**src/rtl/pong_pkg.sv**
```systemverilog
// Shared types and constants for the LED pong match controller.
package pong_pkg;

    localparam int unsigned LED_W    = 8;
    localparam int unsigned SCORE_W  = 4;
    localparam int unsigned PERIOD_W = 24;
    localparam int unsigned SHOW_W   = 28;

    localparam logic [LED_W-1:0] LED_LEFT_END  = 8'h80;
    localparam logic [LED_W-1:0] LED_RIGHT_END = 8'h01;
    localparam logic [LED_W-1:0] LED_EMPTY     = 8'h00;

    typedef logic [SCORE_W-1:0] score_t;

    typedef enum logic [2:0] {
        SERVE_L,
        SERVE_R,
        RALLY,
        POINT,
        GAME_OVER
    } state_t;

endpackage

```
**src/rtl/pong_match_ctrl_if.sv**
```systemverilog
// Buttons/shifter/display bundle; master is the match controller side.
interface pong_match_ctrl_if;
    import pong_pkg::*;

    logic             hit_l;
    logic             hit_r;
    logic [LED_W-1:0] led;
    logic             load_l;
    logic             load_r;
    logic             step;
    logic             dir;
    score_t           score_l;
    score_t           score_r;
    logic             show_score;
    logic             game_over;
    logic             winner;

    modport master (
        input  hit_l, hit_r, led,
        output load_l, load_r, step, dir, score_l, score_r,
               show_score, game_over, winner
    );

    modport slave (
        output hit_l, hit_r, led,
        input  load_l, load_r, step, dir, score_l, score_r,
               show_score, game_over, winner
    );

endinterface

```
**src/rtl/pong_tick_gen.sv**
```systemverilog
// Ball step timer: counts 0..period-1 while enabled; step is high while the count sits at period-1.
module pong_tick_gen
    import pong_pkg::*;
(
    input  logic                clk,
    input  logic                rst,
    input  logic                en,
    input  logic                clear,
    input  logic [PERIOD_W-1:0] period,
    output logic                step
);

    logic [PERIOD_W-1:0] cnt_q;
    logic [PERIOD_W-1:0] cnt_nxt;
    logic                step_nxt;

    always_comb begin
        cnt_nxt  = '0;
        step_nxt = 1'b0;
        if (en && !clear) begin
            cnt_nxt  = (cnt_q == period - PERIOD_W'(1)) ? '0 : cnt_q + PERIOD_W'(1);
            step_nxt = (cnt_nxt == period - PERIOD_W'(1));
        end
    end

    always_ff @(posedge clk or negedge rst) begin
        if (!rst) begin
            cnt_q <= '0;
            step  <= 1'b0;
        end else begin
            cnt_q <= cnt_nxt;
            step  <= step_nxt;
        end
    end

endmodule

```
**src/rtl/pong_match_ctrl.sv**
```systemverilog
// Pong match controller: serve/rally/point sequencing, scoring and ball speed.
// Build option PONG_SPEEDUP_EN: shorten the step period on every successful return.
module pong_match_ctrl
    import pong_pkg::*;
#(
    parameter logic [PERIOD_W-1:0] STEP_INIT  = 24'd8_000_000,
    parameter logic [PERIOD_W-1:0] STEP_MIN   = 24'd2_000_000,
    parameter logic [PERIOD_W-1:0] STEP_DEC   = 24'd500_000,
    parameter logic [SHOW_W-1:0]   SHOW_TICKS = 28'd50_000_000,
    parameter score_t              WIN_SCORE  = 4'd7
) (
    input  logic              clk,
    input  logic              rst,
    pong_match_ctrl_if.master bus
);

    state_t              state_q,    state_nxt;
    logic                dir_q,      dir_nxt;
    score_t              score_l_q,  score_l_nxt;
    score_t              score_r_q,  score_r_nxt;
    logic [PERIOD_W-1:0] period_q,   period_nxt;
    logic [SHOW_W-1:0]   show_cnt_q, show_cnt_nxt;
    logic                show_q,     show_nxt;
    logic                over_q,     over_nxt;
    logic                winner_q,   winner_nxt;
    logic                scorer_q,   scorer_nxt;
    logic                load_l_q,   load_l_nxt;
    logic                load_r_q,   load_r_nxt;
    logic                armed_q;

    logic                tick_en_c;
    logic                tick_clear_c;
    logic                win_c;
    logic [PERIOD_W-1:0] ret_period_c;

`ifdef PONG_SPEEDUP_EN
    assign ret_period_c = (period_q > STEP_MIN + STEP_DEC) ? period_q - STEP_DEC : STEP_MIN;
`else
    // Fixed-speed build: the speed-up parameters stay in the port list but feed nothing.
    logic unused_c;
    assign unused_c     = ^{STEP_MIN, STEP_DEC};
    assign ret_period_c = period_q;
`endif

    assign tick_en_c = (state_q == RALLY);
    assign win_c     = scorer_q ? (score_r_q == WIN_SCORE) : (score_l_q == WIN_SCORE);

    always_comb begin
        state_nxt    = state_q;
        dir_nxt      = dir_q;
        score_l_nxt  = score_l_q;
        score_r_nxt  = score_r_q;
        period_nxt   = period_q;
        show_cnt_nxt = show_cnt_q;
        show_nxt     = show_q;
        over_nxt     = over_q;
        winner_nxt   = winner_q;
        scorer_nxt   = scorer_q;
        load_l_nxt   = 1'b0;
        load_r_nxt   = 1'b0;
        tick_clear_c = 1'b0;

        case (state_q)
            SERVE_L: begin
                if (bus.hit_l) begin
                    state_nxt    = RALLY;
                    period_nxt   = STEP_INIT;
                    tick_clear_c = 1'b1;
                end
            end
            SERVE_R: begin
                if (bus.hit_r) begin
                    state_nxt    = RALLY;
                    period_nxt   = STEP_INIT;
                    tick_clear_c = 1'b1;
                end
            end
            RALLY: begin
                // Only the defending side's button matters; an early/late press or an empty bar loses the point.
                if (!dir_q) begin
                    if (bus.hit_r && bus.led == LED_RIGHT_END) begin
                        dir_nxt      = 1'b1;
                        period_nxt   = ret_period_c;
                        tick_clear_c = 1'b1;
                    end else if (bus.hit_r || bus.led == LED_EMPTY) begin
                        state_nxt    = POINT;
                        score_l_nxt  = score_l_q + SCORE_W'(1);
                        scorer_nxt   = 1'b0;
                        show_nxt     = 1'b1;
                        show_cnt_nxt = '0;
                    end
                end else begin
                    if (bus.hit_l && bus.led == LED_LEFT_END) begin
                        dir_nxt      = 1'b0;
                        period_nxt   = ret_period_c;
                        tick_clear_c = 1'b1;
                    end else if (bus.hit_l || bus.led == LED_EMPTY) begin
                        state_nxt    = POINT;
                        score_r_nxt  = score_r_q + SCORE_W'(1);
                        scorer_nxt   = 1'b1;
                        show_nxt     = 1'b1;
                        show_cnt_nxt = '0;
                    end
                end
            end
            POINT: begin
                if (show_cnt_q == SHOW_TICKS - SHOW_W'(1)) begin
                    if (win_c) begin
                        state_nxt  = GAME_OVER;
                        over_nxt   = 1'b1;
                        winner_nxt = scorer_q;
                    end else begin
                        state_nxt = scorer_q ? SERVE_R : SERVE_L;
                        show_nxt  = 1'b0;
                    end
                end else begin
                    show_cnt_nxt = show_cnt_q + SHOW_W'(1);
                end
            end
            GAME_OVER: begin
                if (bus.hit_l || bus.hit_r) begin
                    state_nxt   = SERVE_L;
                    score_l_nxt = '0;
                    score_r_nxt = '0;
                    over_nxt    = 1'b0;
                    show_nxt    = 1'b0;
                end
            end
            default: state_nxt = SERVE_L;
        endcase

        // Serve entry (and the first cycle out of reset) loads the ball and aims it at the opponent.
        if (state_nxt == SERVE_L && (state_q != SERVE_L || !armed_q)) begin
            load_l_nxt = 1'b1;
            dir_nxt    = 1'b0;
        end
        if (state_nxt == SERVE_R && state_q != SERVE_R) begin
            load_r_nxt = 1'b1;
            dir_nxt    = 1'b1;
        end
    end

    always_ff @(posedge clk or negedge rst) begin
        if (!rst) begin
            state_q    <= SERVE_L;
            dir_q      <= 1'b0;
            score_l_q  <= '0;
            score_r_q  <= '0;
            period_q   <= STEP_INIT;
            show_cnt_q <= '0;
            show_q     <= 1'b0;
            over_q     <= 1'b0;
            winner_q   <= 1'b0;
            scorer_q   <= 1'b0;
            load_l_q   <= 1'b0;
            load_r_q   <= 1'b0;
            armed_q    <= 1'b0;
        end else begin
            state_q    <= state_nxt;
            dir_q      <= dir_nxt;
            score_l_q  <= score_l_nxt;
            score_r_q  <= score_r_nxt;
            period_q   <= period_nxt;
            show_cnt_q <= show_cnt_nxt;
            show_q     <= show_nxt;
            over_q     <= over_nxt;
            winner_q   <= winner_nxt;
            scorer_q   <= scorer_nxt;
            load_l_q   <= load_l_nxt;
            load_r_q   <= load_r_nxt;
            armed_q    <= 1'b1;
        end
    end

    pong_tick_gen u_tick (
        .clk    (clk),
        .rst    (rst),
        .en     (tick_en_c),
        .clear  (tick_clear_c),
        .period (period_q),
        .step   (bus.step)
    );

    assign bus.load_l     = load_l_q;
    assign bus.load_r     = load_r_q;
    assign bus.dir        = dir_q;
    assign bus.score_l    = score_l_q;
    assign bus.score_r    = score_r_q;
    assign bus.show_score = show_q;
    assign bus.game_over  = over_q;
    assign bus.winner     = winner_q;

endmodule
```
**src/flat_wrapper.sv**
```systemverilog
// flat-port wrapper written by rule: the top's interface ports become plain ports
module pong_match_ctrl_flat import pong_pkg::*;
#(
    parameter logic [PERIOD_W-1:0] STEP_INIT  = 24'd8_000_000,
    parameter logic [PERIOD_W-1:0] STEP_MIN   = 24'd2_000_000,
    parameter logic [PERIOD_W-1:0] STEP_DEC   = 24'd500_000,
    parameter logic [SHOW_W-1:0]   SHOW_TICKS = 28'd50_000_000,
    parameter score_t              WIN_SCORE  = 4'd7
)
  (clk, rst, bus_hit_l, bus_hit_r, bus_led, bus_load_l, bus_load_r, bus_step, bus_dir, bus_score_l, bus_score_r, bus_show_score, bus_game_over, bus_winner);
  pong_match_ctrl_if bus_i ();
  input  logic clk;
  input  logic rst;
  input wire logic [$bits(bus_i.hit_l)-1:0] bus_hit_l;
  input wire logic [$bits(bus_i.hit_r)-1:0] bus_hit_r;
  input wire logic [$bits(bus_i.led)-1:0] bus_led;
  output wire logic [$bits(bus_i.load_l)-1:0] bus_load_l;
  output wire logic [$bits(bus_i.load_r)-1:0] bus_load_r;
  output wire logic [$bits(bus_i.step)-1:0] bus_step;
  output wire logic [$bits(bus_i.dir)-1:0] bus_dir;
  output wire logic [$bits(bus_i.score_l)-1:0] bus_score_l;
  output wire logic [$bits(bus_i.score_r)-1:0] bus_score_r;
  output wire logic [$bits(bus_i.show_score)-1:0] bus_show_score;
  output wire logic [$bits(bus_i.game_over)-1:0] bus_game_over;
  output wire logic [$bits(bus_i.winner)-1:0] bus_winner;
  assign bus_i.hit_l = bus_hit_l;
  assign bus_i.hit_r = bus_hit_r;
  assign bus_i.led = bus_led;
  assign bus_load_l = bus_i.load_l;
  assign bus_load_r = bus_i.load_r;
  assign bus_step = bus_i.step;
  assign bus_dir = bus_i.dir;
  assign bus_score_l = bus_i.score_l;
  assign bus_score_r = bus_i.score_r;
  assign bus_show_score = bus_i.show_score;
  assign bus_game_over = bus_i.game_over;
  assign bus_winner = bus_i.winner;
  pong_match_ctrl #(.STEP_INIT(STEP_INIT), .STEP_MIN(STEP_MIN), .STEP_DEC(STEP_DEC), .SHOW_TICKS(SHOW_TICKS), .WIN_SCORE(WIN_SCORE)) u_core (.clk(clk), .rst(rst), .bus(bus_i));
endmodule
```
**config.mk**
```make
export PLATFORM = asap7
export DESIGN_NAME = pong_match_ctrl_flat
export DESIGN_NICKNAME = d
export VERILOG_FILES = /design/src/rtl/pong_pkg.sv /design/src/rtl/pong_match_ctrl_if.sv /design/src/rtl/pong_tick_gen.sv /design/src/rtl/pong_match_ctrl.sv /design/src/flat_wrapper.sv
export SDC_FILE = /design/constraint.sdc
export NUM_CORES = 1
export LEC_CHECK = 0
export CAP_MARGIN = 15
export CORE_MARGIN = 1
export CORE_UTILIZATION = 35
export CORNER = BC
export DETAILED_ROUTE_END_ITERATION = 10
export DONT_BUFFER_PORTS = 1
export MAX_ROUTING_LAYER = M5
export PLACE_DENSITY_LB_ADDON = 0.2
export SLEW_MARGIN = 20
export SYNTH_ARGS = -nofsm -noshare
export SYNTH_HDL_FRONTEND = slang
export SYNTH_SLANG_ARGS = --single-unit
```
**constraint.sdc**
```tcl
# times in ps, capacitances in fF
create_clock -name clk -period 560 [get_ports clk]
set_input_delay 168 -clock clk [delete_from_list [all_inputs] [get_ports clk]]
set_output_delay 168 -clock clk [all_outputs]
set_load 5 [all_outputs]
```
==> results of run 1 <==
## layer usage
metal  share of wire, %  track usage [%]
M7                    0                -
M3                   49            11.81
M5                  2.6            1.776
M4                  7.3            2.890
M2                   41            13.41
M6                    0                -
## cell type report
class,count,area share (%)
clock buffers,12,2.117
flip-flops and latches,72,43.07
inverters,39,2.692
multi-input cells,268,42.31
well taps,92,4.234
tie cells,73,5.039
clock inverters,4,0.5292
## metrics by stage
stage / setup slack, ps / instance area (sq um)
final: 186.6 / 63.36
after global routing: 183.8 / 63.36
after CTS: 193.0 / 63.36
after detailed placement: 143.4 / 61.69
after global placement: 146.4 / 61.69
after floorplan: 162.5 / 59.82
## kinds of logic (layout without fill, tap and decap cells)
logic type             Yosys count  in the layout  synth area share (%)
buffers and inverters           50             55                 4.451
other                            1             73               0.07718
XOR/XNOR                        12             12                 3.422
AND/OR/NAND/NOR                197            197                 32.65
flip-flops                      72             72                 48.16
AO/OA/AOI/OAI                   59             59                 11.24
## cell usage in the layout, fill, tap and decap left out
| master | count |
|---|---|
| AO21x1 | 19 |
| AO32x1 | 1 |
| DFFASRHQNx1 | 72 |
| BUFx8 | 2 |
| XNOR2x1 | 1 |
| BUFx4 | 9 |
| INVx3 | 2 |
| NAND3x1 | 2 |
| AND3x1 | 47 |
| AND4x1 | 13 |
| OR5x1 | 8 |
| OR3x1 | 29 |
| OR3x2 | 2 |
| XOR2x2 | 9 |
| XNOR2x2 | 2 |
| OR4x2 | 2 |
| AND5x1 | 5 |
| OR3x4 | 3 |
| BUFx2 | 1 |
| AO22x1 | 2 |
| NOR2x1 | 13 |
| INVx5 | 1 |
| OR2x4 | 3 |
| OAI22x1 | 3 |
| TIEHIx1 | 73 |
| OA33x2 | 1 |
| INVx1 | 39 |
| OR4x1 | 17 |
| AND2x2 | 15 |
| INVx4 | 1 |
| OA21x2 | 7 |
| AOI21x1 | 2 |
| OA211x2 | 5 |
| NAND2x1 | 28 |
| OR2x2 | 10 |
| OAI21x1 | 19 |
## where the power goes
part | total, mW | switching [mW] | leakage [nW] | internal, mW
Combinational | 0.200 | 0.132 | 20.0 | 0.0675
Sequential | 0.196 | 0.0323 | 7.48 | 0.164
Clock | 0.133 | 0.0718 | 1.28 | 0.0609
## registers in the layout (all words and copies together), names as in the netlist, 3 cells and up
signal	cells
u_core.bus.score_l	4
u_core.u_tick.cnt_q	24
u_core.state_q	3
u_core.show_cnt_q	28
u_core.bus.score_r	4
## worst max-delay path: cells and delay by family
family	cells	cell delay, ps
AO/OA/AOI/OAI	1	52
AND/OR/NAND/NOR	5	149
XOR/XNOR	1	24
## path summary, 6_finish.rpt
check	from	to	slack, ps	cells past startpoint
min in group asynchronous	rst	u_core.show_cnt_q[14]	109	0
max in group asynchronous	rst	u_core.bus.score_l[2]	430	0
worst min register to register	u_core.bus.show_score	u_core.bus.show_score	40	1
worst max register to register	u_core.u_tick.cnt_q[0]	u_core.u_tick.step	243	7
worst max-delay path	bus_led[2]	u_core.show_cnt_q[25]	187	7
worst min-delay path	u_core.bus.show_score	u_core.bus.show_score	40	1
==> results.py, run 1 <==
metrics = {
    "outcome": {
        "status": "complete, no violations",
    },
    "finish": {
        "antenna_cells": 0,
        "fin_util_pct": 40.20,
        "finalNonFillerCells": 560,
        "multi_input_area_sq_um": 26.81,
        "n_fill_cell": 798,
        "regArea_sq_um": 27.29,
        "final_net_count": 475,
        "area_delta_synth_final_pct": 11.81,
        "drive_gt1_share_pct": 16.03,
    },
    "sta": {
        "fin_crit_sh_pct": 66.68,
        "tns_ps": 0,
        "slew_headroom_pct": 69.73,
        "worst_pin_slew_ps": 96.87,
        "drv_slew": 0,
        "period_minus_slack_ps": 373.4,
        "setup_violations": 0,
        "final_hold_viol_count": 0,
        "hold_ws_ps": 39.92,
        "fmax_ghz": 2.678,
        "rsz0062_at_grt": "no",
        "skew_ps": 3.201,
    },
    "critical_path": {
        "path_max_fanout": 29,
        "required_ps": 593,
        "slowest_delay_ps": 52,
        "path_cells": "OR4x1, OR5x1, NAND3x1, OA211x2, OR5x1, XNOR2x2, AND2x2",
        "crit_type": "in2reg",
        "slowest_stage": "OA211x2",
        "crit_top_cell": "OR5x1",
        "cp.arrival_ps": 406,
        "start_kind": "input port",
        "crit_path_end_kind": "flip-flop",
    },
    "clock_tree": {
        "cts_tree": "done",
        "clkTransAtPathRegs_ps": 19,
        "cts_made_buffers": 9,
        "postCtsSetupRepairBufs": 0,
        "clock_sinks": 72,
        "cts-hold-fix-buffers": 0,
        "root_buffer": "BUFx4",
        "cts_resized": 0,
        "htreeDepth": 3,
        "ctsLongestPathBuffers": 2,
        "clk_latency_ps": 48,
    },
    "synthesis": {
        "syn_avg_cell_area_sq_um": 0.1449,
        "synth.distinct_cells": 32,
        "yosysSeqAreaShare_pct": 48.16,
        "yosys-top-cells-count": "72 x DFFASRHQNx1, 47 x AND3x1, 39 x INVx1",
        "yosysWarnings": 1,
        "syn_inst": 391,
        "synth.most_common_cell": "DFFASRHQNx1",
        "synth.area.top_cells": "DFFASRHQNx1 48%, AND3x1 7.3%, OR3x1 4.5%",
        "postSynth.asyncResetShare_pct": 100.0,
        "synth_area_leader_cell": "DFFASRHQNx1",
        "ys_ff_latch": 72,
        "synth_top_area_share_pct": 48.16,
        "syn-cell-area_sq_um": 56.67,
        "ys.flop_type": "DFFASRHQNx1",
    },
    "die": {
        "die_y_microns": 14.72,
        "core_sq_um": 157.6,
        "boundaryPins": 27,
        "die_area_sq_um": 216.8,
        "initial_core_util_pct": 35.96,
        "die_w_microns": 14.72,
        "num_rows": 46,
    },
    "global_route": {
        "grt_max_degree": 73,
        "track_usage_pct": 7.922,
        "grt_pass1_wl_microns": 1670,
        "overflow": 0,
        "grt_pass1_vias": 3577,
    },
    "routing": {
        "wl_microns": 1034,
        "wl_per_cell_microns": 1.846,
        "wirelength_m2_microns": 422,
        "drc": 0,
        "dr_total_vias": 3807,
        "dr_wl_m3_microns": 509,
        "viasPerCell": 6.798,
        "m4_wirelength_microns": 75,
        "drtIter0Drc": 107,
        "dr.pass1.iters": 3,
        "antenna_left": 0,
    },
    "pwr": {
        "finalPower_mw": 0.5283,
        "p_leak_nw": 28.71,
        "powerDensity_nw_per_um2": 8338,
        "ir_worst_vdd_v": 0.002394,
    },
    "place": {
        "routabilityCongestion": 0.5638,
        "port_buffers": 0,
        "dpl.cell_count": 544,
        "dp_hpwl_microns": 734.4,
    },
    "flow_run": {
        "maxCapViolCount": 0,
    },
    "worst_hold_path": {
        "hold_class": "reg2reg",
    },
}
Power figures use the tool's default switching activity.
==> run 2, diff against run 1 <==
clock period = 370 ps   (was 560 ps; I/O delays follow)
==> run 2 against run 1 <==
Routed wire length is the same. Combinational power grew 53%. Critical path depth is the same. Worst setup slack lost 130 ps. Via count grew 1.4%. Non-clock buffer count grew 1. Power grew 62%. Sequential power grew 52%.
==> results.py, run 2 (synthesized netlist as in run 1, its figures left out) <==
metrics = {
    "finish": {
        "drive_gt1_share_pct": 16.20,
        "area_delta_synth_final_pct": 12.81,
        "finalNonFillerCells": 561,
        "largest_reg_flops": 28,
        "top_register": "u_core.show_cnt_q",
        "mostFrequentLayoutCells": "73 x TIEHIx1, 72 x DFFASRHQNx1, 47 x AND3x1",
        "antenna_cells": 0,
        "reg_top3": "u_core.show_cnt_q x28, u_core.u_tick.cnt_q x24",
        "final_cell_area_sq_um": 63.93,
        "final_common_cell": "TIEHIx1",
        "final_net_count": 476,
    },
    "clock_tree": {
        "clkTransAtPathRegs_ps": 18,
        "ctsLongestPathBuffers": 2,
        "cts_tree": "done",
        "cts_made_buffers": 9,
        "postCtsSetupRepairBufs": 0,
        "cts_resized": 0,
        "clk_latency_ps": 48,
        "htreeDepth": 3,
        "cts-hold-fix-buffers": 0,
        "root_buffer": "BUFx4",
        "clock_sinks": 72,
    },
    "die": {
        "boundaryPins": 27,
        "initial_core_util_pct": 35.96,
        "die_y_microns": 14.72,
        "num_rows": 46,
        "die_area_sq_um": 216.8,
        "core_sq_um": 157.6,
        "die_w_microns": 14.72,
    },
    "sta": {
        "worst_pin_slew_ps": 95.74,
        "slew_headroom_pct": 70.08,
        "period_minus_slack_ps": 317.1,
        "drv_slew": 0,
        "final_hold_viol_count": 0,
        "fin_crit_sh_pct": 85.71,
        "skew_ps": 3.619,
        "setup_violations": 0,
        "hold_ws_ps": 39.19,
        "rsz0062_at_grt": "no",
        "fmax_ghz": 3.153,
        "tns_ps": 0,
    },
    "outcome": {
        "status": "complete, no violations",
    },
    "place": {
        "routabilityCongestion": 0.5719,
        "dp_hpwl_microns": 735.1,
        "postPlaceCellArea_sq_um": 61.78,
        "port_buffers": 0,
        "dpl.cell_count": 545,
    },
    "routing": {
        "m4_wirelength_microns": 78,
        "wirelength_m2_microns": 431,
        "wl_per_cell_microns": 1.843,
        "wl_microns": 1034,
        "viasPerCell": 6.884,
        "dr.pass1.iters": 4,
        "antenna_left": 0,
        "highest_layer": "M5",
        "drc": 0,
        "dr_total_vias": 3862,
        "drtIter0Drc": 83,
        "dr_wl_m3_microns": 495,
    },
    "flow_run": {
        "maxCapViolCount": 0,
    },
    "worst_hold_path": {
        "min_from": "u_core.bus.show_score",
        "whs_path_depth": 1,
        "hold_end": "u_core.bus.show_score",
        "hold_class": "reg2reg",
    },
    "pwr": {
        "powerDensity_nw_per_um2": 13350,
        "ir_worst_vdd_v": 0.004081,
        "p_leak_nw": 29.32,
    },
    "critical_path": {
        "crit_type": "reg2reg",
        "r2r_end": "u_core.u_tick.step",
        "worstRegToRegCells": 7,
        "required_ps": 404,
        "crit_path_end_kind": "flip-flop",
        "path_max_fanout": 7,
        "start_kind": "flip-flop",
        "rrSetupSlack_ps": 53,
        "timing.rr.start": "u_core.u_tick.cnt_q[0]",
        "cp.arrival_ps": 351,
    },
    "global_route": {
        "grt_pass1_vias": 3461,
        "overflow": 0,
        "grt_max_degree": 73,
        "track_usage_pct": 7.880,
        "grt_pass1_wl_microns": 1684,
    },
}
-- run 2: final cells by class --
class	instances	area [sq um]
Timing Repair Buffer	1	0.08748
Multi-Input combinational cell	268	26.81
Tie cell	73	3.193
Inverter	39	1.706
Clock buffer	14	1.968
Fill cell	798	93.68
Clock inverter	2	0.1895
Tap cell	92	2.683
Sequential cell	72	27.29
-- run 2: critical path, stage by stage (launching register included) --
cell and delay, ps:
DFFASRHQNx1 59, OR5x1 54, OR3x2 40, OR4x2 38, OR4x2 39, OR3x1 28, XNOR2x1 14, AND5x1 31
-- run 2: how the worst max path moves through the flow --
stage | start | to | slack [ps] | depth (start not counted)
after floorplan | bus_led[2] | u_core.show_cnt_q[22] | 30 | 8
after CTS | u_core.u_tick.cnt_q[0] | u_core.u_tick.step | 53 | 7
after global routing | u_core.u_tick.cnt_q[0] | u_core.u_tick.step | 46 | 7
after global placement | bus_led[2] | u_core.show_cnt_q[25] | 30 | 7
after detailed placement | bus_led[2] | u_core.show_cnt_q[3] | 28 | 8
final | u_core.u_tick.cnt_q[0] | u_core.u_tick.step | 53 | 7
-- run 2: per-stage QoR --
stage               power [mW]  util [%]  setup WS (ps)
floorplan               0.5847         -          29.51
global placement        0.6095     39.20          30.20
detailed placement      0.6110     39.20          27.76
CTS                     0.8594     40.56          53.05
global route            0.8839     40.56          46.09
finish                  0.8538     40.56          52.89
-- run 2: metal layers --
layer / vias up / track usage [%]
M2: 2217 / 14.03
M4: 27 / 2.205
M6: 0 / -
M3: 162 / 11.47
M5: 0 / 2.066
M7: - / -
M1: 1456 / -
-- run 2: power breakdown --
group	internal [mW]	switching, mW
Clock	0.140	0.110
Sequential	0.248	0.0490
Combinational	0.106	0.201
Total	0.494	0.360
==> run 3, diff against run 2 <==
BUFFER_PORTS_ARGS = -buffer_cell BUFx4_ASAP7_75t_R   (was unset)
DONT_BUFFER_PORTS = unset   (was 1)
==> run 3 against run 2 <==
Hold slack gained 0.35 ps. Highest routed layer unchanged. Clock skew shrank 0.49 ps. Critical path depth is the same. Combinational power grew 17%. Global-route usage grew 0.40 points. Design area grew 4.0%. Routed wire length grew 2.7%. Clock-buffer cell count shrank 1. Largest power group unchanged.
==> results.py, run 3 (synthesized netlist as in run 1, its figures left out) <==
metrics = {
    "routing": {
        "drc": 0,
        "dr_total_vias": 3940,
        "wl_per_cell_microns": 1.806,
        "wl_microns": 1062,
        "drtIter0Drc": 126,
        "antenna_left": 0,
        "dr.pass1.iters": 3,
        "viasPerCell": 6.701,
    },
    "critical_path": {
        "startpoint": "u_core.u_tick.cnt_q[0]",
        "crit_top_cell": "OR4x2",
        "worstRegToRegCells": 7,
        "timing.rr.start": "u_core.u_tick.cnt_q[0]",
        "start_kind": "flip-flop",
        "path_max_fanout": 7,
        "path_delay_family": "simple AND/OR/NAND/NOR gates",
        "cp.arrival_ps": 353,
        "crit_type": "reg2reg",
        "crit_path_end_kind": "flip-flop",
        "slowest_stage": "DFFASRHQNx1",
        "required_ps": 405,
        "worst-path-buf-inv": 0,
        "slowest_delay_ps": 59,
        "path_cells": "OR5x1, OR3x2, OR4x2, OR4x2, OR3x1, XNOR2x1, AND5x1",
        "rrSetupSlack_ps": 53,
        "r2r_end": "u_core.u_tick.step",
    },
    "pwr": {
        "powerDensity_nw_per_um2": 13260,
        "p_leak_nw": 31.46,
        "finalPower_mw": 0.8816,
        "ir_worst_vdd_v": 0.003578,
    },
    "clock_tree": {
        "htreeDepth": 3,
        "cts_resized": 0,
        "cts_made_buffers": 9,
        "cts_tree": "done",
        "clock_sinks": 72,
        "postCtsSetupRepairBufs": 0,
        "cts-hold-fix-buffers": 0,
        "clkTransAtPathRegs_ps": 18,
        "ctsLongestPathBuffers": 2,
        "clk_latency_ps": 47,
        "root_buffer": "BUFx4",
    },
    "die": {
        "die_y_microns": 14.72,
        "boundaryPins": 27,
        "core_sq_um": 157.6,
        "initial_core_util_pct": 35.96,
        "num_rows": 46,
        "die_w_microns": 14.72,
        "die_area_sq_um": 216.8,
    },
    "worst_hold_path": {
        "whs_path_depth": 1,
        "hold_class": "reg2reg",
        "hold_end": "u_core.bus.game_over",
        "min_from": "u_core.bus.game_over",
    },
    "sta": {
        "final_hold_viol_count": 0,
        "drv_slew": 0,
        "fin_crit_sh_pct": 85.77,
        "slew_headroom_pct": 49.66,
        "setup_violations": 0,
        "fmax_ghz": 3.151,
        "rsz0062_at_grt": "no",
        "tns_ps": 0,
        "worst_pin_slew_ps": 161.1,
        "fin_ws_ps": 52.65,
        "skew_ps": 3.133,
        "hold_ws_ps": 39.54,
        "period_minus_slack_ps": 317.4,
    },
    "global_route": {
        "grt_pass1_vias": 3735,
        "overflow": 0,
        "grt_pass1_wl_microns": 1765,
        "grt_max_degree": 73,
        "track_usage_pct": 8.276,
    },
    "finish": {
        "area_delta_synth_final_pct": 17.29,
        "final_net_count": 503,
        "mostFrequentLayoutCells": "73 x TIEHIx1, 72 x DFFASRHQNx1, 47 x AND3x1",
        "final_common_cell": "TIEHIx1",
        "drive_gt1_share_pct": 20.77,
        "antenna_cells": 0,
        "final_cell_area_sq_um": 66.47,
        "reg_top3": "u_core.show_cnt_q x28, u_core.u_tick.cnt_q x24",
        "fin_util_pct": 42.17,
        "largest_reg_flops": 28,
        "finalNonFillerCells": 588,
        "top_register": "u_core.show_cnt_q",
    },
    "place": {
        "dpl.cell_count": 572,
        "dp_slack_ps": 15.40,
        "dp_hpwl_microns": 758.3,
        "port_buffers": 26,
        "postPlaceCellArea_sq_um": 64.57,
        "routabilityCongestion": 0.5877,
    },
    "outcome": {
        "status": "complete, no violations",
    },
    "flow_run": {
        "maxCapViolCount": 0,
    },
}
==> run 3: how the worst max path moves through the flow <==
stage               cells after the start               endpoint
global route                            7     u_core.u_tick.step
detailed placement                      9  u_core.show_cnt_q[15]
CTS                                     7     u_core.u_tick.step
floorplan                               8  u_core.show_cnt_q[22]
global placement                        9  u_core.show_cnt_q[15]
finish                                  7     u_core.u_tick.step
==> run 3: final cells by class <==
cell class / instances / area, sq um
clock buffer: 13 / 1.633
clock inverter: 3 / 0.2624
fill: 807 / 91.14
inverter: 39 / 1.706
multi-input combinational: 268 / 26.81
sequential: 72 / 27.29
tap: 92 / 2.683
tie: 73 / 3.193
timing repair buffer: 28 / 2.887
==> run 3: worst register-to-register path, stage by stage (launching register included) <==
cell	delay, ps
DFFASRHQNx1	59
OR5x1	54
OR3x2	40
OR4x2	39
OR4x2	39
OR3x1	29
XNOR2x1	14
AND5x1	32
==> run 3: metal layers <==
layer / track usage, % / vias to the layer above / wire length [microns]
M1: - / 1511 / -
M2: 14.98 / 2262 / 452
M3: 12.38 / 142 / 519
M4: 1.705 / 25 / 63
M5: 2.066 / 0 / 27
M6: - / 0 / 0
M7: - / - / 0
==> run 3: power breakdown <==
part / total, mW / switching (mW) / internal (mW)
logic: 0.360 / 0.215 / 0.145
registers: 0.297 / 0.0487 / 0.248
clock network: 0.225 / 0.110 / 0.115
